[src/rtl/gpio_mmio_v2.sv]
// gpio_mmio_v2: memory-mapped GPIO peripheral.
//   Output side : OUT_REGS read-back output registers with one-cycle update pulses.
//   Input side  : IN_CH channels sampled every cycle, change detect into a sticky
//                 W1C STATUS register, maskable registered interrupt.
// Optional macro GPIO_SYNC_EN: inputs pass through a two-flop synchroniser
// ahead of the sample register (3-edge input latency instead of 1).
module gpio_mmio_v2 #(
  parameter int OUT_REGS = 14,
  parameter int OUT_W    = 8,
  parameter int IN_CH    = 3,
  parameter int IN_W     = 16,
  parameter int ADDR_W   = 6,
  parameter int OUT_BASE = 16
) (
  input  logic                      clk,
  input  logic                      rst_n,
  input  logic                      wr_en,
  input  logic [31:0]               addr,
  input  logic [31:0]               dat_i,
  input  logic [IN_CH*IN_W-1:0]     in_i,
  output logic [31:0]               dat_o,
  output logic [OUT_REGS*OUT_W-1:0] out_o,
  output logic [OUT_REGS-1:0]       out_upd_o,
  output logic                      irq_o
);

  localparam logic [ADDR_W-1:0] STAT_IDX = ADDR_W'(IN_CH);
  localparam logic [ADDR_W-1:0] IEN_IDX  = ADDR_W'(IN_CH + 1);

  logic [ADDR_W-1:0]                w_idx;
  logic [IN_CH-1:0][IN_W-1:0]       w_in;
  logic [IN_CH-1:0][IN_W-1:0]       w_samp;
  logic [IN_CH-1:0][IN_W-1:0]       r_in_q;
  logic [IN_CH-1:0]                 w_chg, w_clr, w_stat_nxt, w_ien_nxt;
  logic [IN_CH-1:0]                 r_stat, r_ien;
  logic [OUT_REGS-1:0][OUT_W-1:0]   r_out;
  logic [OUT_REGS-1:0]              w_owr;
  logic                             w_unused;

  assign w_idx    = addr[ADDR_W-1:0];
  assign w_in     = in_i;
  assign out_o    = r_out;
  // Upper address/data bits are deliberately ignored by the decoder.
  assign w_unused = ^{addr, dat_i};

`ifdef GPIO_SYNC_EN
  logic [IN_CH-1:0][IN_W-1:0] r_sync1, r_sync2;
  // Two-flop synchroniser for asynchronous front-end inputs.
  always_ff @(posedge clk or negedge rst_n) begin
    if (!rst_n) begin
      r_sync1 <= '0;
      r_sync2 <= '0;
    end else begin
      r_sync1 <= w_in;
      r_sync2 <= r_sync1;
    end
  end
  assign w_samp = r_sync2;
`else
  assign w_samp = w_in;
`endif

  // Per-channel change flag and per-register write decode.
  for (genvar k = 0; k < IN_CH; k++) begin : g_ch
    assign w_chg[k] = (w_samp[k] != r_in_q[k]);
  end
  for (genvar k = 0; k < OUT_REGS; k++) begin : g_or
    localparam logic [ADDR_W-1:0] OIDX = ADDR_W'(OUT_BASE + k);
    assign w_owr[k] = wr_en && (w_idx == OIDX);
  end

  // Set beats clear: a change arriving alongside a W1C of the same bit keeps it pending.
  assign w_clr      = (wr_en && (w_idx == STAT_IDX)) ? dat_i[IN_CH-1:0] : '0;
  assign w_stat_nxt = (r_stat & ~w_clr) | w_chg;
  assign w_ien_nxt  = (wr_en && (w_idx == IEN_IDX)) ? dat_i[IN_CH-1:0] : r_ien;

  // Input sampling, status, enable and interrupt state; sampling never pauses for bus writes.
  always_ff @(posedge clk or negedge rst_n) begin
    if (!rst_n) begin
      r_in_q <= '0;
      r_stat <= '0;
      r_ien  <= '0;
      irq_o  <= 1'b0;
    end else begin
      r_in_q <= w_samp;
      r_stat <= w_stat_nxt;
      r_ien  <= w_ien_nxt;
      irq_o  <= |(w_stat_nxt & w_ien_nxt);
    end
  end

  // Output registers and their one-cycle update pulses.
  always_ff @(posedge clk or negedge rst_n) begin
    if (!rst_n) begin
      r_out     <= '0;
      out_upd_o <= '0;
    end else begin
      out_upd_o <= w_owr;
      for (int k = 0; k < OUT_REGS; k++)
        if (w_owr[k]) r_out[k] <= dat_i[OUT_W-1:0];
    end
  end

  // Read decode: combinational, no side effects; unmapped indices read 0.
  always_comb begin
    dat_o = '0;
    for (int k = 0; k < IN_CH; k++)
      if (w_idx == ADDR_W'(k)) dat_o[IN_W-1:0] = r_in_q[k];
    if (w_idx == STAT_IDX) dat_o[IN_CH-1:0] = r_stat;
    if (w_idx == IEN_IDX)  dat_o[IN_CH-1:0] = r_ien;
    for (int k = 0; k < OUT_REGS; k++)
      if (w_idx == ADDR_W'(OUT_BASE + k)) dat_o[OUT_W-1:0] = r_out[k];
  end

endmodule
[config.mk]
export PLATFORM = ihp-sg13g2
export DESIGN_NAME = gpio_mmio_v2
export DESIGN_NICKNAME = d
export VERILOG_FILES = /design/src/rtl/gpio_mmio_v2.sv
export SDC_FILE = /design/constraint.sdc
export NUM_CORES = 1
export LEC_CHECK = 0
export ABC_AREA = 1
export BUFFER_PORTS_ARGS = -buffer_cell sg13g2_buf_2
export CAP_MARGIN = 20
export CORE_UTILIZATION = 30
export CTS_BUF_LIST = sg13g2_buf_16
export DETAILED_ROUTE_END_ITERATION = 7
export PLACE_DENSITY_LB_ADDON = 0.1
export SETUP_SLACK_MARGIN = 0.4
export SYNTH_ARGS = -nofsm -noshare
export SYNTH_HDL_FRONTEND = slang
export SYNTH_SLANG_ARGS = --single-unit
[constraint.sdc]
create_clock -name clk -period 1.03 [get_ports clk]
set_input_delay 0.103 -clock clk [delete_from_list [all_inputs] [get_ports clk]]
set_output_delay 0.103 -clock clk [all_outputs]
set_load 0.01 [all_outputs]
==> results of run 1 <==
cell type report:
type                    instances  area [sq um]  area share, %
clock inverters                11          59.9          0.228
inverters                      40           287           1.09
multi-input cells             620          6400           24.4
clock buffers                  49          2220           8.47
tie cells                      16           116          0.442
flip-flops and latches        181          9100           34.7
repair buffers                495          8060           30.7
Yosys cell counts (10+ instances only):
master	number	area, sq um
a21oi_1	85	771
a22oi_1	10	108
buf_1	24	174
buf_4	11	160
dfrbpq_1	181	8870
inv_1	38	207
nand2_1	211	1530
nand2_2	12	131
nand3_1	44	399
nor2_1	113	820
nor2_2	21	229
nor2b_1	21	191
o21ai_1	44	399
xnor2_1	48	697
flip-flops by register name, summed over array words and instances (netlist names):
| register | cells |
|---|---|
| irq_o | 1 |
| out_o | 112 |
| out_upd_o | 14 |
| r_ien | 3 |
| r_in_q | 48 |
| r_stat | 3 |
layer usage:
layer	vias up	global-route usage, %
Metal4	2	0.0387
Metal1	4033	-
Metal5	-	0
Metal2	3613	22.8
Metal3	113	15.5
cells by family (layout without fill, tap and decap cells):
group,after synthesis,after routing
buf+inv,89,595
compound gates,140,140
simple gates,432,432
flops,181,181
other cells,1,16
xor+xnor,48,48
metrics by stage:
step	TNS [ns]	cells	worst slack, ns	area [sq um]	util (%)
CTS	-3.12	1395	-0.285	24600	50.1
global route	-4.11	1412	-0.338	26200	53.5
finish	-3.01	1412	-0.264	26200	53.5
detailed placement	-24.53	1244	-0.455	19000	38.7
global placement	-24.76	1244	-0.475	19000	38.7
floorplan	0	906	0.131	15700	-
power by group:
group          switching [mW]  total [mW]  internal, mW
registers               0.726        11.5          10.8
clock network            2.80        9.72          6.92
logic                    1.27        3.35          2.08
total                    4.79        24.6          19.8
placed cells by master (no fill, tap or decap):
| master | count |
|---|---|
| nand4_1 | 4 |
| o21ai_1 | 44 |
| buf_16 | 74 |
| buf_4 | 10 |
| xnor2_1 | 48 |
| inv_4 | 5 |
| dfrbpq_2 | 126 |
| buf_8 | 165 |
| dfrbpq_1 | 55 |
| and3_1 | 1 |
| dlygate4sd3_1 | 50 |
| tielo | 16 |
| nor2_2 | 113 |
| inv_2 | 9 |
| buf_2 | 163 |
| a221oi_1 | 1 |
| inv_1 | 35 |
| a21oi_2 | 72 |
| buf_1 | 82 |
| and3_2 | 1 |
| nor2_1 | 21 |
| a21oi_1 | 13 |
| nand2_2 | 77 |
| nor2b_1 | 13 |
| nand3_1 | 44 |
| nor2b_2 | 10 |
| and2_2 | 1 |
| inv_8 | 2 |
| a22oi_1 | 10 |
| nor3_2 | 1 |
| nand2_1 | 146 |
worst max-delay path, stage by stage:
cell and delay [ns]:
buf_16 0.06, buf_16 0.07, nor2b_2 0.09, nor2b_2 0.11, buf_8 0.09, buf_8 0.08, buf_16 0.07, nand2_2 0.03
nand3_1 0.11, nor2_2 0.11, nand3_1 0.14, buf_2 0.12
how the worst max path moves through the flow:
stage,to,slack [ns],cells after the start,startpoint
detailed placement,dat_o[6],-0.46,11,addr[3]
global route,dat_o[6],-0.34,14,addr[0]
CTS,dat_o[6],-0.29,11,addr[3]
global placement,dat_o[6],-0.48,11,addr[3]
finish,dat_o[5],-0.26,12,addr[3]
floorplan,dat_o[4],0.13,10,addr[3]
what timing repair did:
action / 4_1_cts / 5_1_grt
gates resized for setup: 343 / 206
endpoints found under the hold margin: 52 / 0
endpoints found under the setup margin: 276 / 276
pin swaps: 88 / 74
hold buffers: 50 / 0
setup buffers: 41 / 17
gates cloned: 0 / 0
==> results by stage, run 1 <==
Global routing:
- The number of global-route vias before repair is approximately 8400.
- The total overflow reported by the global router is 0.
- The first global-routing pass estimated just under 70000 microns of wire.
- The pin count of the biggest net entering global routing is 17.
- The initial antenna violation count is 0.
- The global-route usage over all layers is 9.43%.

Placed design:
- The port buffer count is 207.
- The half-perimeter wire length after placement is between 30000 and 40000 microns.
- The placer's final routability congestion estimate is between 0.5 and 0.6.

CTS:
- The maximum count of clock buffers along a single path is 3.
- The clock-pin transition on the worst setup and hold timing paths is 0.02 ns.
- The CTS root buffer is buf_16.
- The TritonCTS clock tree is done.
- The clock tree synthesis step divided the H-tree into 5 levels.
- Buffers inserted during clock tree synthesis total 49.
- The clock latency of the later-clocked register in the worst-skew pair is around 0.29 ns.
- The clock net in this run drives a total of ~180 sinks.

Power and ir drop:
- The analysis attributes to cell leakage a power of around 1700 nW.
- Overall power consumption after layout is estimated at 24.6 mW.
- The worst-case IR drop observed on VDD is 21200 uV.
- Power spread over the standard cell area amounts to 936 nW/um^2.

Route:
- The vias after detailed routing is between 7000 and 8000.
- The total detailed-routing wirelength is around 49000 microns.
- The routed design uses ~22000 microns of Metal3 wire.
- Wire segments on Metal4 add up to between 900 and 1000 microns in the final route.
- The detailed router put a total of 25900 microns of wire on Metal2.
- The number of design rule violations left after detail routing is 0.
- The average wire length per cell after detail routing is about 35 microns.
- The number of iterations in the first detailed-routing pass is 4.
- The mean number of vias per cell is 5.50.
- The remaining antenna violation count after routing is 0.
- For this block, the initial DRC count from the detailed router was around 430.
- Routed signal wires occupy layers up through Metal5.

Worst hold path:
- The worst hold path belongs to the class input pin to flop.
- For hold timing, the worst endpoint is r_ien[0].
- The startpoint identified for the worst hold timing path is dat_i[0].
- Counting instances, the worst hold path has a depth of 3.

Setup path:
- The worst register-to-register path has a depth of 9.
- The worst register-to-register path has a setup slack of ~0.12 ns.
- The data arrival time of the worst path is 1.19 ns.
- STA puts the critical path data required time at ~0.93 ns.
- The source of the worst register-to-register timing path is r_in_q[19].
- The critical path is of the input pin to primary output type.
- The worst flop-to-flop path endpoint is irq_o.
- The type of destination of the critical path is a primary output.
- The maximum fanout along the worst path is 4.
- The worst setup path is launched from an input pin.

Status:
- The final reports fail on max-fanout violations, negative setup slack.
- The run finished, with violations left.

Synth:
- The fraction of the mapped netlist area in compound gates is around 8.6%.
- In this run the cell area of the synthesized design comes to about 15000 sq um.
- The sequential cell area fraction in the yosys report is between 50% and 60%.
- The flip-flop and latch count after synthesis is roughly 180.
- The mean instance size in the synthesized netlist is between 15 and 20 sq um.
- In the synthesized netlist the dominant register cell turns out to be dfrbpq_1.
- After Yosys synthesis, and, or, nand and nor cells account for roughly 23% of the synthesized area.
- The dominant combinational cell family by area after synthesis is simple AND/OR/NAND/NOR gates.
- Synthesis handed over a netlist of roughly 890 instances.
- The proportion of synthesized area in mux cells is 0%.
- The number of warning messages in the yosys log is 1.
- The count of different cell masters after synthesis is 25.
- The XOR/XNOR share of the synthesized area is about 4.6%.

Timing:
- The final-report max-slew violation count was 0.
- After layout, the worst path uses 126% of the clock period.
- The max-fanout violation count is 1.
- The max-slew headroom at the worst pin is between 80% and 90%.
- Setup repair after global routing could not meet its margin everywhere.
- The hold violation count in the final report is 0.
- Based on the critical path, the design can be clocked at up to ~770 MHz.
- Setup violations remaining at the end of the flow were counted as 16.
- The worst hold slack is between 0.03 and 0.04 ns.
- The setup clock skew after layout is between 0.002 and 0.003 ns.
- After layout, the worst setup slack is -0.264 ns.
- The final critical delay including setup and external delays is ~1.3 ns.
- For the pin with the worst max-slew slack, the measured transition is 0.323 ns.

Floorplanning:
- The floorplan step set the die height to 259 microns.
- 274 I/O pins were placed.
- The die width is ~260 microns.
- The initialized floorplan defines 58 standard-cell rows.
- The area of the placeable core is 49000 sq um.
- The inserted tap cell count is 0.
- The die covers between 60000 and 70000 sq um.
- The effective utilization at floorplan is just over 30%.

Final layout:
- The final antenna diode count is 0.
- After the last flow step, the layout net total stands at roughly 1500.
- The growth of design area from synthesis to finish is 74.3%.
- The fraction of final layout cells with drive strength greater than 1 is roughly 60%.
- The layout filler cell count is approximately 2700.

Job:
- The number of max-cap violations is 0.
(Power assumes the default switching activity.)
==> inputs of run 2 (changes only) <==
CTS_CLUSTER_DIAMETER = 40   (was not set)
clock period = 1.2 ns   (was 1.03 ns; I/O delays follow)
==> results by stage, run 2 (same netlist as run 1, synthesis figures left out) <==
Status:
- The flow ran to the end, but the final reports show violations.
- The checks that failed: max-fanout violations, negative setup slack.

Global routing:
- Entering global routing, the biggest net connects 17 pins.
- The number of global-route vias before repair is slightly above 8000.
- The initial antenna violation count is 0.
- In the global route stage, overall resource usage came out at under 10%.
- The global-route wire length before repair is between 60000 and 70000 microns.
- For this run the aggregate overflow at the end of global routing stands at 0.

Final layout:
- The repair_antennas step left the layout with diodes totalling 0.
- The most frequent standard cell in the layout excluding fill and tap cells is buf_2.
- The area occupied by multi-input gates is 6400 sq um.
- The library cells used most frequently in the layout, excluding fill and tap cells, are buf_2 (241), dfrbpq_1 (133), nand2_1 (127).
- In the final design database the tool counted around 1500 nets.
- The final cell area excluding filler cells is about 24000 sq um.
- Cells with a size suffix above 1 make up approximately 52% of the layout.
- The layout filler cell count is 2840.
- The flip-flop count of the largest register, all copies and words added is ~110.
- The growth of design area from synthesis to finish is 59.3%.
- The sequential cells in the finished layout cover a total of ~9000 sq um.

Worst hold path:
- The class of the worst hold path is input pin to flop.

CTS:
- The number of buffers added by the clock tree synthesis step is about 50.
- The tree is rooted in a buf_16.
- No sink is reached through more buffers than the 3 on the longest clock path.
- Clock-pin slew was measured on the worst setup and hold paths at 0.02 ns.
- The number of sinks driven by the clock tree is 181.
- The H-tree level count is 5.
- The later pin in the worst-skew pair is clocked with a latency of ~0.29 ns.
- TritonCTS built the clock tree.

Floorplanning:
- The floorplan step defined a core boundary enclosing 49000 sq um.
- The design received a total of 0 well taps at floorplan.
- In this run the count of I/O pins placed on the die edge is 274.
- The number of standard-cell rows in the floorplan is 58.
- Once the floorplan was initialized, standard cells occupied between 30 and 40% of the core.
- The die covers 67100 sq um.
- The die width is ~260 microns.
- Measured along the y axis, the die boundary spans 259 microns.

Route:
- The total detailed-routing wirelength is around 50000 microns.
- The initial detailed-routing violation count is 311.
- The mean number of vias per cell is around 5.5.
- The average wire length per cell after detail routing is 35.2 microns.
- The number of iterations in the first detailed-routing pass is 4.
- The detailed router placed around 7600 vias in this run.
- The detail route stage leaves a number of antenna-violating nets equal to 0.
- The number of design rule violations left after detail routing is 0.

Setup path:
- STA classifies the critical path startpoint as an input pin.
- The worst setup path category is input pin to primary output.
- The slowest stage of the critical path is the nor2b_2 cell.
- The maximum fanout along the worst path is 4.
- The critical path data required time is ~1.1 ns.
- The data arrival time of the worst path is between 1 and 1.5 ns.
- The type of destination of the critical path is a primary output.
- The signal on the critical path passes through buf_16 > nor2_2 > nor2b_2 > nand2_2 > buf_2 > buf_1 > o21ai_1 > nor2_1 > nor2b_1 > nand2_1 > buf_2.
- The library cell appearing most often on the critical path is buf_2.
- The delay of the slowest cell on the worst path is between 0.15 and 0.2 ns.
- The setup slack on the worst flop-to-flop path is 0.27 ns.

Timing:
- The max-slew headroom at the worst pin is 87.5%.
- For the final database, setup skew stands at a little under 0.008 ns.
- The max-fanout violation count came to 1.
- The final-report max-slew violation count is 0.
- The worst path in the final design needs a cycle of approximately 1.3 ns, including I/O delays and setup.
- Setup repair after global routing could not meet its margin everywhere.
- The fraction of the cycle the final worst path needs is 104%.
- For this run, the top clock speed supported by timing is between 700 and 800 MHz.
- The setup total negative slack is -0.246 ns.
- The slack of the critical path is -0.0519 ns.
- The hold violation count in the final report came to 0.
- The transition time of the tightest slew-check pin is around 0.31 ns.
- The setup violation total in the final timing report is 8.

Placed design:
- The placer's final routability congestion estimate is 0.528.
- The port buffer count is ~210.
- The half-perimeter wire length after placement is between 30000 and 40000 microns.
- Once placement finished, the instance area stood at 18500 sq um.

Job:
- The number of max-cap violations is 0.

Power and ir drop:
- The peak supply drop is about 33000 uV.
- In this run the power density over the cells is ~840 nW/um^2.
- In this run the static leakage power is around 1800 nW.
==> run 2: changes by cell type in the layout (fill, tap and decap cells not counted), sizes merged <==
cell / change
buf: -29
dlygate4sd3: -2
==> run 2: stage by stage <==
| step | power [mW] | std cells | hold slack [ns] | util [%] | setup slack, ns |
|---|---|---|---|---|---|
| after floorplan | 10.2 | 906 | 0.152 | - | 0.267 |
| after global placement | 11.4 | 1223 | 0.221 | 37.7 | -0.218 |
| after detailed placement | 11.4 | 1223 | 0.221 | 37.7 | -0.198 |
| after CTS | 19.9 | 1367 | 0.000680 | 47.0 | -0.0800 |
| after global routing | 20.6 | 1381 | 0.0126 | 48.9 | -0.125 |
| final | 20.1 | 1381 | 0.0278 | 48.9 | -0.0519 |
==> run 2: per-layer routing <==
layer | global-route usage (%) | vias up | wire (microns)
Metal1 | - | 3972 | -
Metal3 | 15.7 | 73 | 22300
Metal4 | 0.155 | 0 | 677
Metal2 | 22.2 | 3597 | 25600
Metal5 | 0 | - | 0
==> run 2: final timing paths <==
path / startpoint / end / depth (start not counted)
worst max-delay path: addr[0] / dat_o[0] / 11
worst min-delay path: dat_i[7] / out_o[39] / 3
worst max register to register: r_in_q[20] / irq_o / 9
worst min register to register: out_o[76] / out_o[76] / 2
max in group asynchronous: rst_n / out_o[77] / 4
min in group asynchronous: rst_n / out_upd_o[7] / 1
==> run 2: worst max-delay path, delay by kind of cell <==
kind | cells | cell delay, ns
compound gates | 1 | 0.15
buf+inv | 4 | 0.34
simple gates | 6 | 0.53
==> run 2: power breakdown <==
part,internal [mW],switching (mW),total (mW)
Combinational,1.03,1.05,2.08
Clock,5.94,2.41,8.35
Sequential,9.13,0.492,9.62
==> run 2: layout make-up <==
class / count / share of cell area (%)
Clock buffer: 49 / 9.27
Clock inverter: 11 / 0.250
Inverter: 40 / 1.17
Multi-Input combinational cell: 620 / 26.7
Sequential cell: 181 / 37.3
Tie cell: 16 / 0.484
Timing Repair Buffer: 464 / 24.8
==> run 2: what timing repair did <==
item                                   CTS  global route
hold buffers                            48             0
setup endpoints to repair              116           155
pin swaps                               69            66
setup buffers                           36            14
resized for setup                      189           184
endpoints found under the hold margin   48             0
==> inputs of run 3 (changes only) <==
RECOVER_POWER = 25   (was not set)
==> results by stage, run 3 (same netlist as run 1, synthesis figures left out) <==
Status:
- The run finished, with violations left.
- The final reports fail on max-fanout violations, negative setup slack.

Route:
- The total detailed-routing wirelength is a little under 50000 microns.
- Dividing the detail-routed wire length by the instance count gives 35.2 microns.
- The number of iterations in the first detailed-routing pass is 4.
- In the routed design, unresolved DRC markers number 0.
- For this block, the initial DRC count from the detailed router was 340.
- In the routed layout, each cell is associated on average with a via count of between 5 and 6.
- Summing over every cut layer, the via total after detailed routing is 7629.
- In this run the remaining antenna-violating nets after routing total 0.

Setup path:
- The data arrival time of the worst path is 1.13 ns.
- The source of the worst register-to-register timing path is r_in_q[20].
- The endpoint identified for the worst register-to-register timing path is irq_o.
- The signal on the critical path passes through buf_16 > inv_8 > buf_1 > nand3_1 > buf_2 > nor2b_2 > buf_8 > a21oi_1 > nand3_1 > nor2_2 > nand2_2 > buf_2.
- STA puts the critical path data required time at 1.08 ns.
- The worst reg-to-reg path cell count is 9.
- The largest delay contributor family on the critical path is simple AND/OR/NAND/NOR gates.
- The buffers plus inverters on the worst setup path is 6.
- The slowest library cell on the worst path is nand3_1.
- Of all nets on the critical path, the largest fanout is 4.
- The worst setup path category is input pin to primary output.
- STA classifies the critical path endpoint as a primary output.
- The delay of the slowest cell on the worst path is approximately 0.15 ns.
- In this run the register-to-register setup slack is 0.27 ns.
- The startpoint class of the critical path is an input pin.

Worst hold path:
- Counting instances, the worst hold path has a depth of 3.
- The path with the worst hold slack has its endpoint at out_o[39].
- The launch instance of the worst min-delay path is dat_i[7].
- The class of the worst hold path is input pin to flop.

CTS:
- The H-tree level count is 5.
- The maximum count of clock buffers along a single path is 3.
- At the later pin of the worst-skew pair, clock insertion delay measures 0.29 ns.
- After clock tree synthesis, the clock-pin slew on the worst setup and hold paths is about 0.020 ns.
- The CTS root buffer is buf_16.
- The clock net in this run drives a total of roughly 180 sinks.
- TritonCTS built the clock tree.
- Counting the buffers created by CTS gives 49.

Placed design:
- The placed instance area is roughly 19000 sq um.
- The congestion estimate from routability-driven global placement came to around 0.53.
- Timing analysis after detailed placement gives a worst setup slack of -0.198 ns.
- The half-perimeter wire length after placement is approximately 38000 microns.
- During placement, the flow inserted port buffers numbering about 210.

Floorplanning:
- The die width is ~260 microns.
- The number of standard-cell rows in the floorplan is 58.
- For this configuration, the core starts out at a cell density of between 30 and 40%.
- For this design the top-level I/O count stands at ~270.
- Measured along the y axis, the die boundary spans roughly 260 microns.
- The die covers 67100 sq um.
- The inserted tap cell count is 0.
- The floorplan step defined a core boundary enclosing around 49000 sq um.

Power and ir drop:
- The analysis attributes to net switching a power of approximately 4 mW.
- The standby leakage power is approximately 1800 nW.
- In this run, flip-flops and latches consume around 48% of the power.
- The switching portion of total power is about a fifth.
- The share of total power in combinational logic is approximately a tenth.
- The total power density per cell area is 840 nW/um^2.
- The peak supply drop is 33000 uV.
- The internal portion of the total power is approximately 16 mW.
- In this run, the clock network consumes between 40% and 50% of the power.

Final layout:
- The final cell area excluding filler cells is ~24000 sq um.
- The layout filler cell count is 2870.
- The fraction of final layout cells with drive strength greater than 1 is just under 50%.
- The area occupied by registers is a little under 9000 sq um.
- The area occupied by multi-input gates is approximately 6400 sq um.
- The number of antenna diodes in the final layout is 0.
- The register with the most flip-flops in the layout has roughly 110 of them.
- The final core utilization is approximately half.
- The net count of the finished layout is 1487.
- Leaving out fill and tap cells, the most frequent cells in the layout are buf_2 (187), buf_1 (139), dfrbpq_1 (133).
- The growth of design area from synthesis to finish is 58.3%.
- The most frequent standard cell in the layout excluding fill and tap cells is buf_2.

Timing:
- Setup repair after global routing could not meet its margin everywhere.
- The worst hold slack is between 0.02 and 0.03 ns.
- The final-report max-slew violation count is 0.
- The maximum achievable frequency is between 700 and 800 MHz.
- The setup violation total in the final timing report is 7.
- Clock skew on the completed layout was measured at around 0.008 ns.
- After routing, the total negative slack on setup checks comes to -0.224 ns.
- The hold violation count in the final report is 0.
- The slack of the critical path is -0.0503 ns.
- The final critical path takes up 104% of the cycle.
- The final critical delay including setup and external delays is approximately 1.3 ns.
- The max-fanout violation count was 1.
- Headroom to the max-slew limit came out at between 80 and 90%.
- For the pin with the worst max-slew slack, the measured transition is 0.315 ns.

Global routing:
- Global routing consumed, over all layers together, under 10% of the routing resources.
- The global-route wire length before repair is slightly below 70000 microns.
- The initial antenna violation count is 0.
- Entering global routing, the biggest net connects 17 pins.
- The number of global-route vias before repair was around 8000.
- The total overflow left after global routing is 0.

Job:
- Across the run, the number of max-cap violations was 0.
## run 3: cell types whose count changed in the layout (fill, tap and decap cells not counted)
cell | before | now
buf_1 | 80 | 139
buf_2 | 241 | 187
buf_4 | 13 | 10
buf_8 | 69 | 67
## run 3: per-stage QoR
step,cells,power (mW)
6_report,1381,20.0
5_1_grt,1381,20.6
4_1_cts,1367,19.9
3_5_place_dp,1223,11.4
3_3_place_gp,1223,11.4
2_1_floorplan,906,10.2
## run 3: worst min-delay path: cells and delay by family
family / cells / cell delay, ns
AO/OA/AOI/OAI: 1 / 0.04
buffers and inverters: 1 / 0.08
AND/OR/NAND/NOR: 1 / 0.04
## run 3: what timing repair did
action,in CTS,in global routing
hold buffers,48,0
gates resized for setup,189,184
pin swaps,69,66
setup buffers,36,14
endpoints found under the hold margin,48,0
endpoints found under the setup margin,116,155
## run 3: layout make-up
| class | instances | area share, % |
|---|---|---|
| Clock buffer | 49 | 9.32 |
| Inverter | 40 | 1.18 |
| Multi-Input combinational cell | 620 | 26.8 |
| Clock inverter | 11 | 0.251 |
| Tie cell | 16 | 0.487 |
| Sequential cell | 181 | 37.6 |
| Timing Repair Buffer | 464 | 24.4 |
## run 3: how the worst max path moves through the flow
| stage | startpoint | endpoint | slack (ns) | cells past startpoint |
|---|---|---|---|---|
| 3_3_place_gp | addr[2] | dat_o[1] | -0.22 | 11 |
| 5_1_grt | out_o[92] | dat_o[4] | -0.13 | 5 |
| 6_report | addr[5] | dat_o[2] | -0.05 | 12 |
| 2_1_floorplan | addr[3] | dat_o[4] | 0.27 | 10 |
| 4_1_cts | addr[5] | dat_o[7] | -0.08 | 12 |
| 3_5_place_dp | addr[2] | dat_o[1] | -0.20 | 11 |
## run 3: routing by layer
metal | vias up | global-route usage (%) | wire, microns
Metal2 | 3590 | 22.2 | 25600
Metal3 | 66 | 15.7 | 22400
Metal5 | - | 0 | 12
Metal1 | 3971 | - | -
Metal4 | 2 | 0.155 | 667
## run 3: power groups by stage
| stage | Sequential [mW] | Clock (mW) | Combinational [mW] |
|---|---|---|---|
| finish | 9.62 | 8.35 | 2.05 |
| global route | 9.70 | 8.67 | 2.25 |
| CTS | 9.55 | 8.39 | 2.01 |
| detailed placement | 9.56 | 0 | 1.82 |
| global placement | 9.56 | 0 | 1.81 |
| floorplan | 9.54 | 0 | 0.639 |
